$ cat config.mk
export PLATFORM = ihp-sg13g2
export DESIGN_NAME = cpu_controller
export DESIGN_NICKNAME = d
export VERILOG_FILES = /design/src/rtl/cpu_controller.sv
export SDC_FILE = /design/constraint.sdc
export NUM_CORES = 1
export LEC_CHECK = 0
export ABC_AREA = 1
export BUFFER_PORTS_ARGS = -buffer_cell sg13g2_buf_2
export CORE_AREA = 18 18 81 84
export CTS_CLUSTER_SIZE = 8
export DETAILED_ROUTE_END_ITERATION = 7
export DIE_AREA = 0 0 99 102
export GPL_TIMING_DRIVEN = 0
export PLACE_DENSITY = 0.36
export SLEW_MARGIN = 20
export SYNTH_ARGS = -nofsm -noshare
export SYNTH_HDL_FRONTEND = slang
export SYNTH_SLANG_ARGS = --single-unit
$ cat constraint.sdc
create_clock -name clk -period 0.95 [get_ports clk]
set_clock_uncertainty 0.2 [all_clocks]
set_input_delay 0.0475 -clock clk [delete_from_list [all_inputs] [get_ports clk]]
set_output_delay 0.0475 -clock clk [all_outputs]
set_load 0.02 [all_outputs]
$ cat src/rtl/cpu_controller.sv
// Phase-sequencing control unit for the 8-bit RISC CPU.
// Steps an 8-phase instruction cycle and decodes every datapath strobe from phase, opcode and zero flag.
module cpu_controller #(
    parameter int OP_CODE_WIDTH = 3,
    parameter int PHASE_WIDTH   = 3
) (
    input  logic                     clk,
    input  logic                     n_rst,
    input  logic                     en,
    input  logic [OP_CODE_WIDTH-1:0] op_code,
    input  logic                     zero,
    output logic                     sel,
    output logic                     rd,
    output logic                     ld_ir,
    output logic                     inc_pc,
    output logic                     ld_pc,
    output logic                     ld_ac,
    output logic                     wr,
    output logic                     data_e,
    output logic                     halt,
    output logic [PHASE_WIDTH-1:0]   phase
);

    typedef enum logic [PHASE_WIDTH-1:0] {
        INST_ADDR  = 'd0,
        INST_FETCH = 'd1,
        INST_LOAD  = 'd2,
        IDLE       = 'd3,
        OP_ADDR    = 'd4,
        OP_FETCH   = 'd5,
        ALU_OP     = 'd6,
        STORE      = 'd7
    } phase_t;

    localparam logic [OP_CODE_WIDTH-1:0] OP_HLT = 'd0;
    localparam logic [OP_CODE_WIDTH-1:0] OP_SKZ = 'd1;
    localparam logic [OP_CODE_WIDTH-1:0] OP_ADD = 'd2;
    localparam logic [OP_CODE_WIDTH-1:0] OP_AND = 'd3;
    localparam logic [OP_CODE_WIDTH-1:0] OP_XOR = 'd4;
    localparam logic [OP_CODE_WIDTH-1:0] OP_LDA = 'd5;
    localparam logic [OP_CODE_WIDTH-1:0] OP_STO = 'd6;
    localparam logic [OP_CODE_WIDTH-1:0] OP_JMP = 'd7;

    phase_t phase_q;
    logic   halted_q;
    logic   is_hlt;
    logic   is_alu;

    // Opcode is decoded live from the IR; it is never latched here.
    assign is_hlt = (op_code == OP_HLT);
    assign is_alu = (op_code == OP_ADD) || (op_code == OP_AND) ||
                    (op_code == OP_XOR) || (op_code == OP_LDA);

    // A halt seen on an enabled edge in OP_ADDR freezes the phase there until reset.
    always_ff @(posedge clk or negedge n_rst) begin
        if (!n_rst) begin
            phase_q  <= INST_ADDR;
            halted_q <= 1'b0;
        end else if (en && !halted_q) begin
            if (phase_q == OP_ADDR && is_hlt) begin
                halted_q <= 1'b1;
            end else begin
                phase_q <= phase_t'(phase_q + 1'b1);
            end
        end
    end

    always_comb begin
        sel    = 1'b0;
        rd     = 1'b0;
        ld_ir  = 1'b0;
        inc_pc = 1'b0;
        ld_pc  = 1'b0;
        ld_ac  = 1'b0;
        wr     = 1'b0;
        data_e = 1'b0;
        halt   = halted_q;
        if (!halted_q) begin
            case (phase_q)
                INST_ADDR: begin
                    sel = 1'b1;
                end
                INST_FETCH: begin
                    sel = 1'b1;
                    rd  = 1'b1;
                end
                INST_LOAD, IDLE: begin
                    sel   = 1'b1;
                    rd    = 1'b1;
                    ld_ir = 1'b1;
                end
                OP_ADDR: begin
                    inc_pc = 1'b1;
                    halt   = is_hlt;
                end
                OP_FETCH: begin
                    rd = is_alu;
                end
                ALU_OP: begin
                    rd     = is_alu;
                    inc_pc = (op_code == OP_SKZ) && zero;
                    ld_pc  = (op_code == OP_JMP);
                    data_e = (op_code == OP_STO);
                end
                STORE: begin
                    rd     = is_alu;
                    ld_ac  = is_alu;
                    ld_pc  = (op_code == OP_JMP);
                    wr     = (op_code == OP_STO);
                    data_e = (op_code == OP_STO);
                end
                default: begin
                    sel = 1'b0;
                end
            endcase
        end
    end

    assign phase = phase_q;

endmodule

$ cat ihp-sg13g2_excerpts/config.mk
# Excerpt of ihp-sg13g2/config.mk
# A value set with ?= is a default, which the design's own settings replace.
export DONT_USE_CELLS += \
sg13g2_lgcp_1 \
sg13g2_sighold \
sg13g2_slgcp_1 \
sg13g2_dfrbp_2
export IO_PLACER_V ?= Metal2
export IO_PLACER_H ?= Metal3
export CORE_MARGIN ?= 17.5
export PLACE_DENSITY ?= 0.65
export MIN_ROUTING_LAYER    ?= Metal2
export MAX_ROUTING_LAYER    ?= Metal5
$ cat ihp-sg13g2_excerpts/tech.lef
# Excerpt of ihp-sg13g2/lef/sg13g2_tech.lef
LAYER Metal2
  TYPE ROUTING ;
  DIRECTION VERTICAL ;
  PITCH 0.48 ;
  WIDTH 0.20 ;
END Metal2
LAYER Metal3
  TYPE ROUTING ;
  DIRECTION HORIZONTAL ;
  PITCH 0.42 ;
  WIDTH 0.20 ;
END Metal3
LAYER Metal4
  TYPE ROUTING ;
  DIRECTION VERTICAL ;
  PITCH 0.48 ;
  WIDTH 0.20 ;
END Metal4
LAYER Metal5
  TYPE ROUTING ;
  DIRECTION HORIZONTAL ;
  PITCH 0.42 ;
  WIDTH 0.20 ;
END Metal5
# Excerpt of ihp-sg13g2/lef/sg13g2_stdcell.lef
SITE CoreSite
  CLASS CORE ;
  SIZE 0.48 BY 3.78 ;
END CoreSite
$ cat ihp-sg13g2_excerpts/setRC.tcl
# Excerpt of ihp-sg13g2/setRC.tcl
# kohm/um and pF/um, for estimates until the routed wires are extracted.
set_layer_rc -layer Metal2 -resistance 2.53519E-03 -capacitance 1.69121E-04
set_layer_rc -layer Metal3 -resistance 1.54329E-03 -capacitance 1.82832E-04
set_layer_rc -layer Metal4 -resistance 6.31424E-04 -capacitance 1.66454E-04
set_layer_rc -layer Metal5 -resistance 6.84051E-04 -capacitance 8.57431E-05
set_wire_rc -signal -resistance 2.07259E-03 -capacitance 1.73072E-04
set_wire_rc -clock -resistance 2.48603E-03 -capacitance 1.44812E-04
$ cat ihp-sg13g2_excerpts/cells.lib
/* An excerpt, not the whole library; the values are those that the flow read. Cells: for some kinds
   of gate, the type with the most total area after synthesis of the first run. It also covers part
   of the worst setup path after layout of the first run. Delay tables are given for some arcs of
   that path, cut to the rows and columns near its slews and loads. Other cells, attributes and
   tables are omitted. */
/* ihp-sg13g2/lib/sg13g2_stdcell_typ_1p20V_25C.lib */
library (sg13g2_stdcell_typ_1p20V_25C) {
  delay_model : table_lookup;
  capacitive_load_unit (1,pf);
  leakage_power_unit : "1pW";
  time_unit : "1ns";
  voltage_unit : "1V";
  nom_temperature : 25;
  nom_voltage : 1.2;
  operating_conditions (sg13g2_stdcell_typ_1p20V_25C) {
    process : 1;
    temperature : 25;
    voltage : 1.2;
  }
  lu_table_template (TIMING_DELAY_7x7ds1) {
    variable_1 : input_net_transition;
    variable_2 : total_output_net_capacitance;
  }
  cell (sg13g2_and2_1) {
    area : 9.072;
    cell_leakage_power : 137.61;
    pin (X) {
      direction : "output";
      function : "(A*B)";
      max_capacitance : 0.3;
    }
    pin (A) {
      direction : "input";
      capacitance : 0.00254256;
    }
    pin (B) {
      direction : "input";
      capacitance : 0.00253612;
    }
  }
  cell (sg13g2_buf_2) {
    area : 9.072;
    pin (X) {
      direction : "output";
      function : "A";
      max_capacitance : 0.6;
      timing () {
        related_pin : "A";
        timing_sense : positive_unate;
        timing_type : combinational;
        cell_rise (TIMING_DELAY_7x7ds1) {
          index_1 ("0.0186, 0.0966, 0.174");
          index_2 ("0.001, 0.0468");
          values ( \
            "0.0560683, 0.126202", \
            "0.0935084, 0.164723", \
            "0.117733, 0.190429" \
          );
        }
      }
    }
    pin (A) {
      direction : "input";
      capacitance : 0.00261926;
    }
  }
  cell (sg13g2_dfrbpq_1) {
    area : 48.9888;
    cell_leakage_power : 510.516;
    pin (Q) {
      direction : "output";
      function : "IQ";
      max_capacitance : 0.3;
    }
    pin (CLK) {
      direction : "input";
      capacitance : 0.00276968;
    }
    pin (D) {
      direction : "input";
      capacitance : 0.00141962;
    }
    pin (RESET_B) {
      direction : "input";
      capacitance : 0.00508666;
    }
    ff (IQ,IQN) {
      clear : "RESET_B'";
      clocked_on : "CLK";
      next_state : "D";
    }
  }
  cell (sg13g2_inv_1) {
    area : 5.4432;
    cell_leakage_power : 63.0032;
    pin (Y) {
      direction : "output";
      function : "!(A)";
      max_capacitance : 0.3;
    }
    pin (A) {
      direction : "input";
      capacitance : 0.00286745;
    }
  }
  cell (sg13g2_nand2_1) {
    area : 7.2576;
    cell_leakage_power : 81.2456;
    pin (Y) {
      direction : "output";
      function : "!(A*B)";
      max_capacitance : 0.3;
    }
    pin (A) {
      direction : "input";
      capacitance : 0.00288593;
    }
    pin (B) {
      direction : "input";
      capacitance : 0.00297812;
    }
  }
  cell (sg13g2_nand3_1) {
    area : 9.072;
    pin (Y) {
      direction : "output";
      function : "!(A*B*C)";
      max_capacitance : 0.3;
      timing () {
        related_pin : "A";
        timing_sense : negative_unate;
        timing_type : combinational;
        cell_fall (TIMING_DELAY_7x7ds1) {
          index_1 ("0.0186, 0.0966");
          index_2 ("0.001, 0.0234");
          values ( \
            "0.0439296, 0.180243", \
            "0.0694206, 0.217081" \
          );
        }
      }
    }
    pin (A) {
      direction : "input";
      capacitance : 0.00287977;
    }
    pin (B) {
      direction : "input";
      capacitance : 0.00300949;
    }
    pin (C) {
      direction : "input";
      capacitance : 0.00297917;
    }
  }
  cell (sg13g2_nor2_1) {
    area : 7.2576;
    cell_leakage_power : 82.9235;
    pin (Y) {
      direction : "output";
      function : "!(A+B)";
      max_capacitance : 0.3;
      timing () {
        related_pin : "B";
        timing_sense : negative_unate;
        timing_type : combinational;
        cell_rise (TIMING_DELAY_7x7ds1) {
          index_1 ("0.0186, 0.0966");
          index_2 ("0.001, 0.0234, 0.039");
          values ( \
            "0.0354437, 0.167884, 0.257977", \
            "0.0583183, 0.203188, 0.293381" \
          );
        }
      }
    }
    pin (A) {
      direction : "input";
      capacitance : 0.00304068;
    }
    pin (B) {
      direction : "input";
      capacitance : 0.00291906;
    }
  }
  cell (sg13g2_or2_1) {
    area : 9.072;
    pin (X) {
      direction : "output";
      function : "(A+B)";
      max_capacitance : 0.3;
      timing () {
        related_pin : "B";
        timing_sense : positive_unate;
        timing_type : combinational;
        cell_fall (TIMING_DELAY_7x7ds1) {
          index_1 ("0.0186, 0.0966, 0.174");
          index_2 ("0.001, 0.0234, 0.039");
          values ( \
            "0.0860163, 0.150795, 0.186651", \
            "0.117977, 0.183621, 0.219802", \
            "0.140645, 0.207804, 0.244218" \
          );
        }
      }
    }
    pin (A) {
      direction : "input";
      capacitance : 0.00246875;
    }
    pin (B) {
      direction : "input";
      capacitance : 0.00229712;
    }
  }
}
## Word-level counts from Yosys, hierarchy flattened

Index checks and enable logic that the tools add are counted.

- Shifts and indexed selects: 0
- Div/mod/pow operators: 0
- Equality and inequality tests: 14
- Add/subtract/negate cells: 1
- Reductions and logical operators: 16
- Multiply operators: 0
- Magnitude comparators: 0
- Bitwise logic cells: 1
- Mux-type cells: 18

Operators by type and width:

| operator | count |
|---|---|
| 3-bit equality test (second input constant) | 8 |
| 1-bit 2-to-1 mux | 16 |
| 3-bit by 2-bit equality test with 1-bit output (second input constant) | 4 |
| 3-bit by 1-bit equality test with 1-bit output (second input constant) | 2 |
| 3-bit zero test | 2 |
| 3-bit OR reduction | 2 |
| 1-bit case mux with 2 select lines | 2 |
| 2-bit AND reduction | 2 |
| 2-bit OR reduction | 2 |
| 4-bit OR reduction | 1 |
| 3-bit by 1-bit adder with 3-bit output (second input constant) | 1 |
| 1-bit logical AND | 3 |
| 1-bit logical OR | 3 |
| 1-bit zero test | 1 |
| 1-bit inverter | 1 |

- Logic and storage cells: 52
- Bits in writable memories: 0
- Output and inout bits: 12
- Bits in latches: 0
- ROM bits: 0
- Input port bits: 7
- Memories: 0
- Register bits: 4

## Depth between registers and ports, before layout

Gate-level depths: netlist of the first run.

- Word-level depth: 6
- Gate-level depth with buffers: 6
- Mapped depth without buffers: 6

## Least setup slack after synthesis of the first run

OpenSTA, ideal clock, no wires.

- Kind: register to output
- Start point: register phase_q[2] (netlist: phase[2])
- End point: output ld_pc
- Data arrival time: 0.714 ns
- Setup slack: -0.012 ns
- Buffers on the path: 0
- Required time: 0.702 ns
- Stages on the path, launching flop included: 4
- Path through: dfrbpq_1 -> nand3_1 -> or2_1 -> nor2b_1

- Word-level cells in the longest chain between the ends: 4
- Elaborated cells between the ends (all ways): 5
- Those cells by class: eq/ne (2); mux (2); reduce/logical (1)

Ends and longest elaborated chain:

| what | RTL line | source |
|---|---|---|
| start: declaration | 44 | `phase_t phase_q;` |
| start signal: assignment | 63 | `phase_q <= phase_t'(phase_q + 1'b1);` |
| 3-bit equality test | 79 | `case (phase_q)` |
| 2-bit OR reduction (no source line) (*) | n/a |  |
| 1-bit 2-to-1 mux (*) | n/a |  |
| 1-bit 2-to-1 mux (*) | 78 | `if (!halted_q) begin` |
| end: declaration | 16 | `output logic ld_pc,` |

Mark *: on every way between the ends. The rest lies on a longest branch, timed or not.

## Final worst setup path of the first run

- Start point: register phase_q[2] (netlist: phase[2])
- End point: output data_e

- Word-level cells in the longest chain between the ends: 4
- Elaborated cells between the ends (all ways): 5
- Those cells by class: eq/ne (2); mux (2); reduce/logical (1)

Ends and longest elaborated chain:

| what | RTL line | source |
|---|---|---|
| 3-bit equality test | 79 |  |
| 2-bit OR reduction (no source line) (*) | n/a |  |
| 1-bit 2-to-1 mux (*) | n/a |  |
| 1-bit 2-to-1 mux (*) | 78 |  |
| end: declaration | 19 | `output logic data_e,` |

Marked as above.

## Cells and area after synthesis of the first run, for the excerpt's cell types

Instances and area:

| cell type | count | area of all instances (µm²) |
|---|---|---|
| dfrbpq_1 | 4 | 196.0 |
| nand2_1 | 10 | 72.6 |
| nor2_1 | 8 | 58.1 |
| nand3_1 | 4 | 36.3 |
| inv_1 | 4 | 21.8 |
| and2_1 | 2 | 18.1 |
| or2_1 | 1 | 9.1 |
| other types (10) | 14 | 159.7 |
| all cells | 47 | 571.5 |

## Cell delays on the worst setup path of the routed design of the first run

Extracted parasitics: loads include the wires, and delays are computed at the effective capacitance, not at the whole load.

- Kind: register to output
- Launch clock arrival: 0.1350 ns

Arcs:

| cell type | timing arc | transitions | wire delay to the input (ns) | slew at the input (ns) | output load (pF) | cell delay (ns) |
|---|---|---|---|---|---|---|
| dfrbpq_2 | CLK to Q | rise to rise | 0.0000 | 0.0294 | 0.0352 | 0.2258 |
| nand3_1 | A to Y | rise to fall | 0.0005 | 0.0820 | 0.0056 | 0.0948 |
| or2_1 | B to X | fall to fall | 0.0000 | 0.0778 | 0.0164 | 0.1550 |
| nor2_1 | B to Y | fall to rise | 0.0002 | 0.0674 | 0.0050 | 0.0749 |
| buf_2 | A to X | rise to rise | 0.0000 | 0.0662 | 0.0225 | 0.1120 |

- Data arrival time: 0.7987 ns
- Required time: 0.7025 ns
- Setup slack: -0.0962 ns

==> metrics.cfg, run 1 <==
[outcome]
outcome = finished, violations left
violations = hold timing, setup timing

[pwr]
p_sw_share_pct = 15.9
power_leakage_nw = 187
pwr-share-seq_pct = 62.7
clockPowerShare_pct = 29.9
p_per_area_nw_per_um2 = 320
p_comb_share_pct = 7.5
ir_drop_uv = 2170
finalPower_w = 0.000355
power.switching_w = 0.0000564
internal_power_w = 0.000299

[routing]
antenna_left = 0
routed_wl_um = 1970
firstDrtPassIters = 4
vias_per_cell = 4.79
wl_per_cell_um = 22.9
drc = 0
vias = 412
wl_metal3_um = 604
metal4_length_um = 30
top_layer = Metal4
metal2_length_um = 1340
drt_iter0_drc = 26

[clock_network]
cts_made_buffers = 3
max-clock-path-buffers = 2
cts_root_buf = buf_2
cts_tree = built
clk_latency_ns = 0.14
path_clk_slew_ns = 0.03
cts_htree_levels = 1
clock-sinks = 4

[logic_synthesis]
ys_seq_elements = 4
post-synth-top-count-cell = nand2_1
synth_top_cell_area_share_pct = 34.3
yosys.area.top_type = dfrbpq_1
yosysSeqAreaShare_pct = 34.3
ys_top_cells_by_area = dfrbpq_1 (34%), nand2_1 (13%), nor2_1 (10%)
syn_inst = 47
avgSynthCellArea_um2 = 12.2
synthTopCellsByCount = nand2_1 (10), nor2_1 (8), dfrbpq_1 (4), inv_1 (4), nand3_1 (4)
syn_nets = 54
synth_area_um2 = 572
synth_flop_cell = dfrbpq_1
ys_types = 17
yosys_warnings = 1

[floorplanning]
taps = 0
boundaryPins = 19
initial_utilization_pct = 14.3
dieArea_um2 = 10100
rows = 17
fp.dieW_um = 99
core_area_um2 = 4010
fp.dieH_um = 102

[sta]
finalSetupViolations = 12
worst_pin_slew_ns = 0.113
period_minus_slack_ns = 1.05
hold_viol_final = 1
slew_headroom_pct = 95.5
setup_tns_ns = -0.642
timing.final.crit_share_pct = 110
drv_fanout = 0
max_freq_mhz = 956
worst_slack_ns = -0.0962
holdWs_ns = -0.00414
maxSlewViolCount = 0
rsz0062_at_grt = yes

[critical_path]
critPathCaptureType = primary output
rr_worst_depth = 7
critPathLaunchType = register
rrSetupSlack_ns = -0.05
arrival_ns = 0.80
r2r-start = phase[1]
rr_endpoint = phase[1]
critPathKind = reg -> out
critPathRequiredTime_ns = 0.70
path_max_fanout = 5

[placed_design]
io_buffer_count = 18
gp_congestion = 0.436
dp_cells = 65
placed_area_um2 = 735

[run]
cap_violations = 0

[hold_path]
hold_path_startpoint = en
worstHoldEndpoint = phase[2]
hold_class = in -> reg
worstHoldPathCells = 5

[final_layout]
drive_above_1_share_pct = 64.0
layoutNonFillerInstCount = 86
nNetsFinal = 95
final_area_um2 = 1110
num_antenna_cells = 0
area_growth_pct = 94.3

[grt]
antenna_found_initial = 0
overflow = 0
grt_pass1_wl_um = 2940
grt_pass1_vias = 443
grt_max_degree = 6
grtUsageTotal_pct = 2.72

==> kinds of logic (layout without fill, tap and decap cells) <==
group	after synthesis	in the layout	synth area share (%)
XOR/XNOR	1	1	2.54
flip-flops	4	4	34.3
buffers and inverters	6	45	6.98
AND/OR/NAND/NOR	35	35	54.6
AO/OA/AOI/OAI	1	1	1.59
==> layout make-up <==
| cell class | count | area [um^2] |
|---|---|---|
| clock buffer | 3 | 27.2 |
| sequential | 4 | 203 |
| inverter | 6 | 47.2 |
| timing repair buffer | 36 | 450 |
| multi-input combinational | 37 | 383 |
| fill | 295 | 2900 |
==> registers in the layout, summed over array words and instances (netlist names) <==
signal,cells
phase,3
halted_q,1
==> per-layer routing <==
metal   GRT usage [%]  vias up
Metal2           8.32      179
Metal4              0        0
Metal3           3.12        6
Metal1              -      227
Metal5              0        -
==> critical path, cell delays in order, from the launching register on <==
cell,delay (ns)
dfrbpq_2,0.23
nand3_1,0.09
or2_1,0.16
nor2_1,0.07
buf_2,0.11
==> through the flow <==
| step | util (%) | setup WS [ns] |
|---|---|---|
| after global placement | 18.3 | -0.0786 |
| after CTS | 26.0 | -0.111 |
| final | 27.7 | -0.0962 |
| after global routing | 27.7 | -0.145 |
| after floorplan | - | -0.0117 |
| after detailed placement | 18.3 | -0.0678 |
==> timing repair <==
action | CTS | global route
hold endpoints to repair | 5 | 0
pin swaps | 8 | 6
hold buffers | 2 | 0
gates resized for setup | 22 | 13
setup endpoints to repair | 11 | 13
setup buffers | 15 | 3
cloned | 0 | 0
==> power by group through the flow <==
| stage | Combinational [W] | Sequential [W] | Clock [W] |
|---|---|---|---|
| after floorplan | 0.00000667 | 0.000224 | 0 |
| after global placement | 0.0000205 | 0.000224 | 0 |
| after detailed placement | 0.0000205 | 0.000224 | 0 |
| after CTS | 0.0000259 | 0.000223 | 0.000106 |
| after global routing | 0.0000284 | 0.000222 | 0.000116 |
| final | 0.0000266 | 0.000223 | 0.000106 |
==> worst max-delay path by stage <==
stage	cells past startpoint	endpoint	start
CTS	4	data_e	phase[2]
global route	4	data_e	phase[2]
finish	4	data_e	phase[2]
global placement	4	wr	phase[2]
floorplan	3	ld_pc	phase[2]
detailed placement	4	data_e	phase[2]
==> cells in the final DEF, fill, tap and decap left out <==
cell / instances
buf_2: 21
nor3_2: 5
buf_1: 7
inv_4: 2
buf_8: 8
and2_1: 2
nand2_2: 8
nor2_2: 4
inv_2: 2
or2_1: 1
o21ai_1: 1
buf_4: 1
nand2b_1: 1
xnor2_1: 1
inv_1: 2
dfrbpq_2: 4
nand2_1: 4
nor2_1: 5
dlygate4sd3_1: 2
nand3_1: 4
nor2b_1: 1
Note: power is estimated with default switching activity, not from simulation.
==> run 2: changes to the inputs <==
--- a/config.mk
+++ b/config.mk
@@ -13,6 +13,7 @@
 export DIE_AREA = 0 0 99 102
 export GPL_TIMING_DRIVEN = 0
 export PLACE_DENSITY = 0.36
+export REMOVE_ABC_BUFFERS = 1
 export SLEW_MARGIN = 20
 export SYNTH_ARGS = -nofsm -noshare
 export SYNTH_HDL_FRONTEND = slang
==> constraint.sdc (replaced) <==
create_clock -name clk -period 1.1 [get_ports clk]
set_clock_uncertainty 0.2 [all_clocks]
set_input_delay 0.055 -clock clk [delete_from_list [all_inputs] [get_ports clk]]
set_output_delay 0.055 -clock clk [all_outputs]
set_load 0.05 [all_outputs]
==> metrics.cfg, run 2 (synthesis results as in run 1) <==
[final_layout]
largest_register_ffs = 3  ; unchanged
drive_above_1_share_pct = 50.0  ; was 64.0%
area_growth_pct = 81.9  ; was 94.3%
final_common_cell = buf_2  ; unchanged
nNetsFinal = 93  ; was 95
final_cell_mix = buf_2 (16), buf_1 (12), nand2_1 (9), buf_8 (7), nor2_1 (6)  ; was buf_2 (21), nand2_2 (8), buf_8 (8), buf_1 (7)
num_antenna_cells = 0  ; unchanged
final_util_pct = 25.9  ; was 27.7%

[clock_network]
clock-sinks = 4  ; unchanged
clk_latency_ns = 0.13  ; was 0.14 ns
cts_tree = built  ; unchanged
cts_made_buffers = 3  ; unchanged
cts_htree_levels = 1  ; unchanged
path_clk_slew_ns = 0.03  ; about the same
cts_hold_buffers = 2  ; unchanged
max-clock-path-buffers = 2  ; unchanged
cts_root_buf = buf_2  ; unchanged

[floorplanning]
fp.dieW_um = 99  ; unchanged
core_area_um2 = 4010  ; unchanged
boundaryPins = 19  ; unchanged
rows = 17  ; unchanged
initial_utilization_pct = 14.3  ; unchanged
taps = 0  ; unchanged
dieArea_um2 = 10100  ; unchanged
fp.dieH_um = 102  ; unchanged

[sta]
period_minus_slack_ns = 1.09
timing.final.crit_share_pct = 99.1
max_freq_mhz = 917
maxSlewViolCount = 0  ; unchanged
hold_viol_final = 1  ; unchanged
slew_headroom_pct = 94.3  ; was 95.5%
rsz0062_at_grt = yes  ; unchanged
finalSetupViolations = 0  ; was 12
holdWs_ns = -0.0275  ; was -0.00414 ns
worst_pin_slew_ns = 0.143  ; was 0.113 ns
drv_fanout = 0  ; unchanged

[critical_path]
critPathCaptureType = primary output  ; unchanged
rr_worst_depth = 7  ; unchanged
critPathLaunchType = register  ; unchanged
critPathRequiredTime_ns = 0.84  ; was 0.70 ns
critPathBufInv = 1  ; unchanged
crit_chain = nand3_1 > or2_1 > nor3_2 > buf_8  ; was nand3_1 > or2_1 > nor2_1 > buf_2
rr_endpoint = phase[0]  ; was phase[1]
r2r-start = phase[0]  ; was phase[1]
rrSetupSlack_ns = 0.04  ; was -0.05 ns
crit_path_top_delay_cell = dfrbpq_2  ; unchanged
path_max_fanout = 3  ; was 5
crit_path_max_incr_delay_ns = 0.20  ; was 0.23 ns
critical_path_cell_count = 4  ; unchanged
path_delay_family = simple AND/OR/NAND/NOR gates  ; unchanged
arrival_ns = 0.84  ; was 0.80 ns
critPathKind = reg -> out  ; unchanged

[hold_path]
worstHoldEndpoint = halted_q  ; was phase[2]
hold_class = in -> reg  ; unchanged
worstHoldPathCells = 4  ; was 5
hold_path_startpoint = op_code[2]  ; was en

[grt]
overflow = 0  ; unchanged
grt_pass1_wl_um = 2480  ; was 2940 um
grtUsageTotal_pct = 2.32  ; was 2.72%
grt_max_degree = 8  ; was 6
antenna_found_initial = 0  ; unchanged
grt_pass1_vias = 390  ; was 443

[routing]
drt_iter0_drc = 26  ; unchanged
vias = 383  ; was 412
wl_per_cell_um = 20.4  ; was 22.9 um
antenna_left = 0  ; unchanged
firstDrtPassIters = 2  ; was 4
drc = 0  ; unchanged
routed_wl_um = 1710  ; was 1970 um
vias_per_cell = 4.56  ; was 4.79

[outcome]
outcome = finished, violations left  ; unchanged
violations = hold timing  ; was hold timing, setup timing

[pwr]
p_per_area_nw_per_um2 = 293  ; was 320 nW/um^2
ir_drop_uv = 1170  ; was 2170 uV
power_leakage_nw = 190  ; was 187 nW

[run]
cap_violations = 0  ; unchanged

[placed_design]
gp_congestion = 0.436  ; unchanged
io_buffer_count = 18  ; unchanged

[run 2: worst reg2reg max path, stage delays in order (launching register included)]
cell and delay, ns:
dfrbpq_2 0.21, buf_1 0.09, nor3_2 0.13, nand2_2 0.10, buf_1 0.09, nand2_2 0.03
nand2_1 0.05, nand2_1 0.03
[run 2: power breakdown]
part / switching (W) / internal [W]
logic: 0.00000995 / 0.0000131
clock network: 0.0000360 / 0.0000531
registers: 0 / 0.000192
total: 0.0000459 / 0.000258
[run 2: timing repair]
action	in CTS	in global routing
gates resized for setup	14	9
endpoints found under the setup margin	5	6
gates cloned	0	0
setup buffers	6	8
pin swaps	3	4
hold endpoints to repair	5	1
[run 2: routing by layer]
| metal | global-route usage, % | part of all wire [%] | routed length (um) | vias up |
|---|---|---|---|---|
| Metal1 | - | - | - | 223 |
| Metal2 | 6.82 | 66 | 1130 | 158 |
| Metal3 | 2.86 | 33 | 559 | 2 |
| Metal4 | 0 | 0.99 | 17 | 0 |
| Metal5 | 0 | 0 | 0 | - |
[run 2: layout make-up]
type	instances	area (um^2)
timing repair buffer	34	403
sequential	4	203
clock buffer	3	27.2
inverter	6	41.7
multi-input combinational	37	365
fill	300	2970
[run 2: how the worst max path moves through the flow]
stage / from / to
after floorplan: phase[2] / ld_ir
after global placement: phase[2] / wr
after detailed placement: phase[2] / data_e
after CTS: phase[2] / wr
after global routing: halted_q / wr
final: phase[2] / wr
[run 2: stage by stage]
step / area [um^2] / instances / worst slack (ns) / power [W] / setup TNS, ns
after floorplan: 572 / 47 / -0.207 / 0.000199 / -0.894
after global placement: 735 / 65 / 0.0182 / 0.000211 / 0
after detailed placement: 735 / 65 / 0.0289 / 0.000211 / 0
after CTS: 905 / 76 / -0.0322 / 0.000306 / -0.0475
after global routing: 1040 / 84 / -0.0465 / 0.000317 / -0.160
final: 1040 / 84 / 0.00973 / 0.000305 / 0
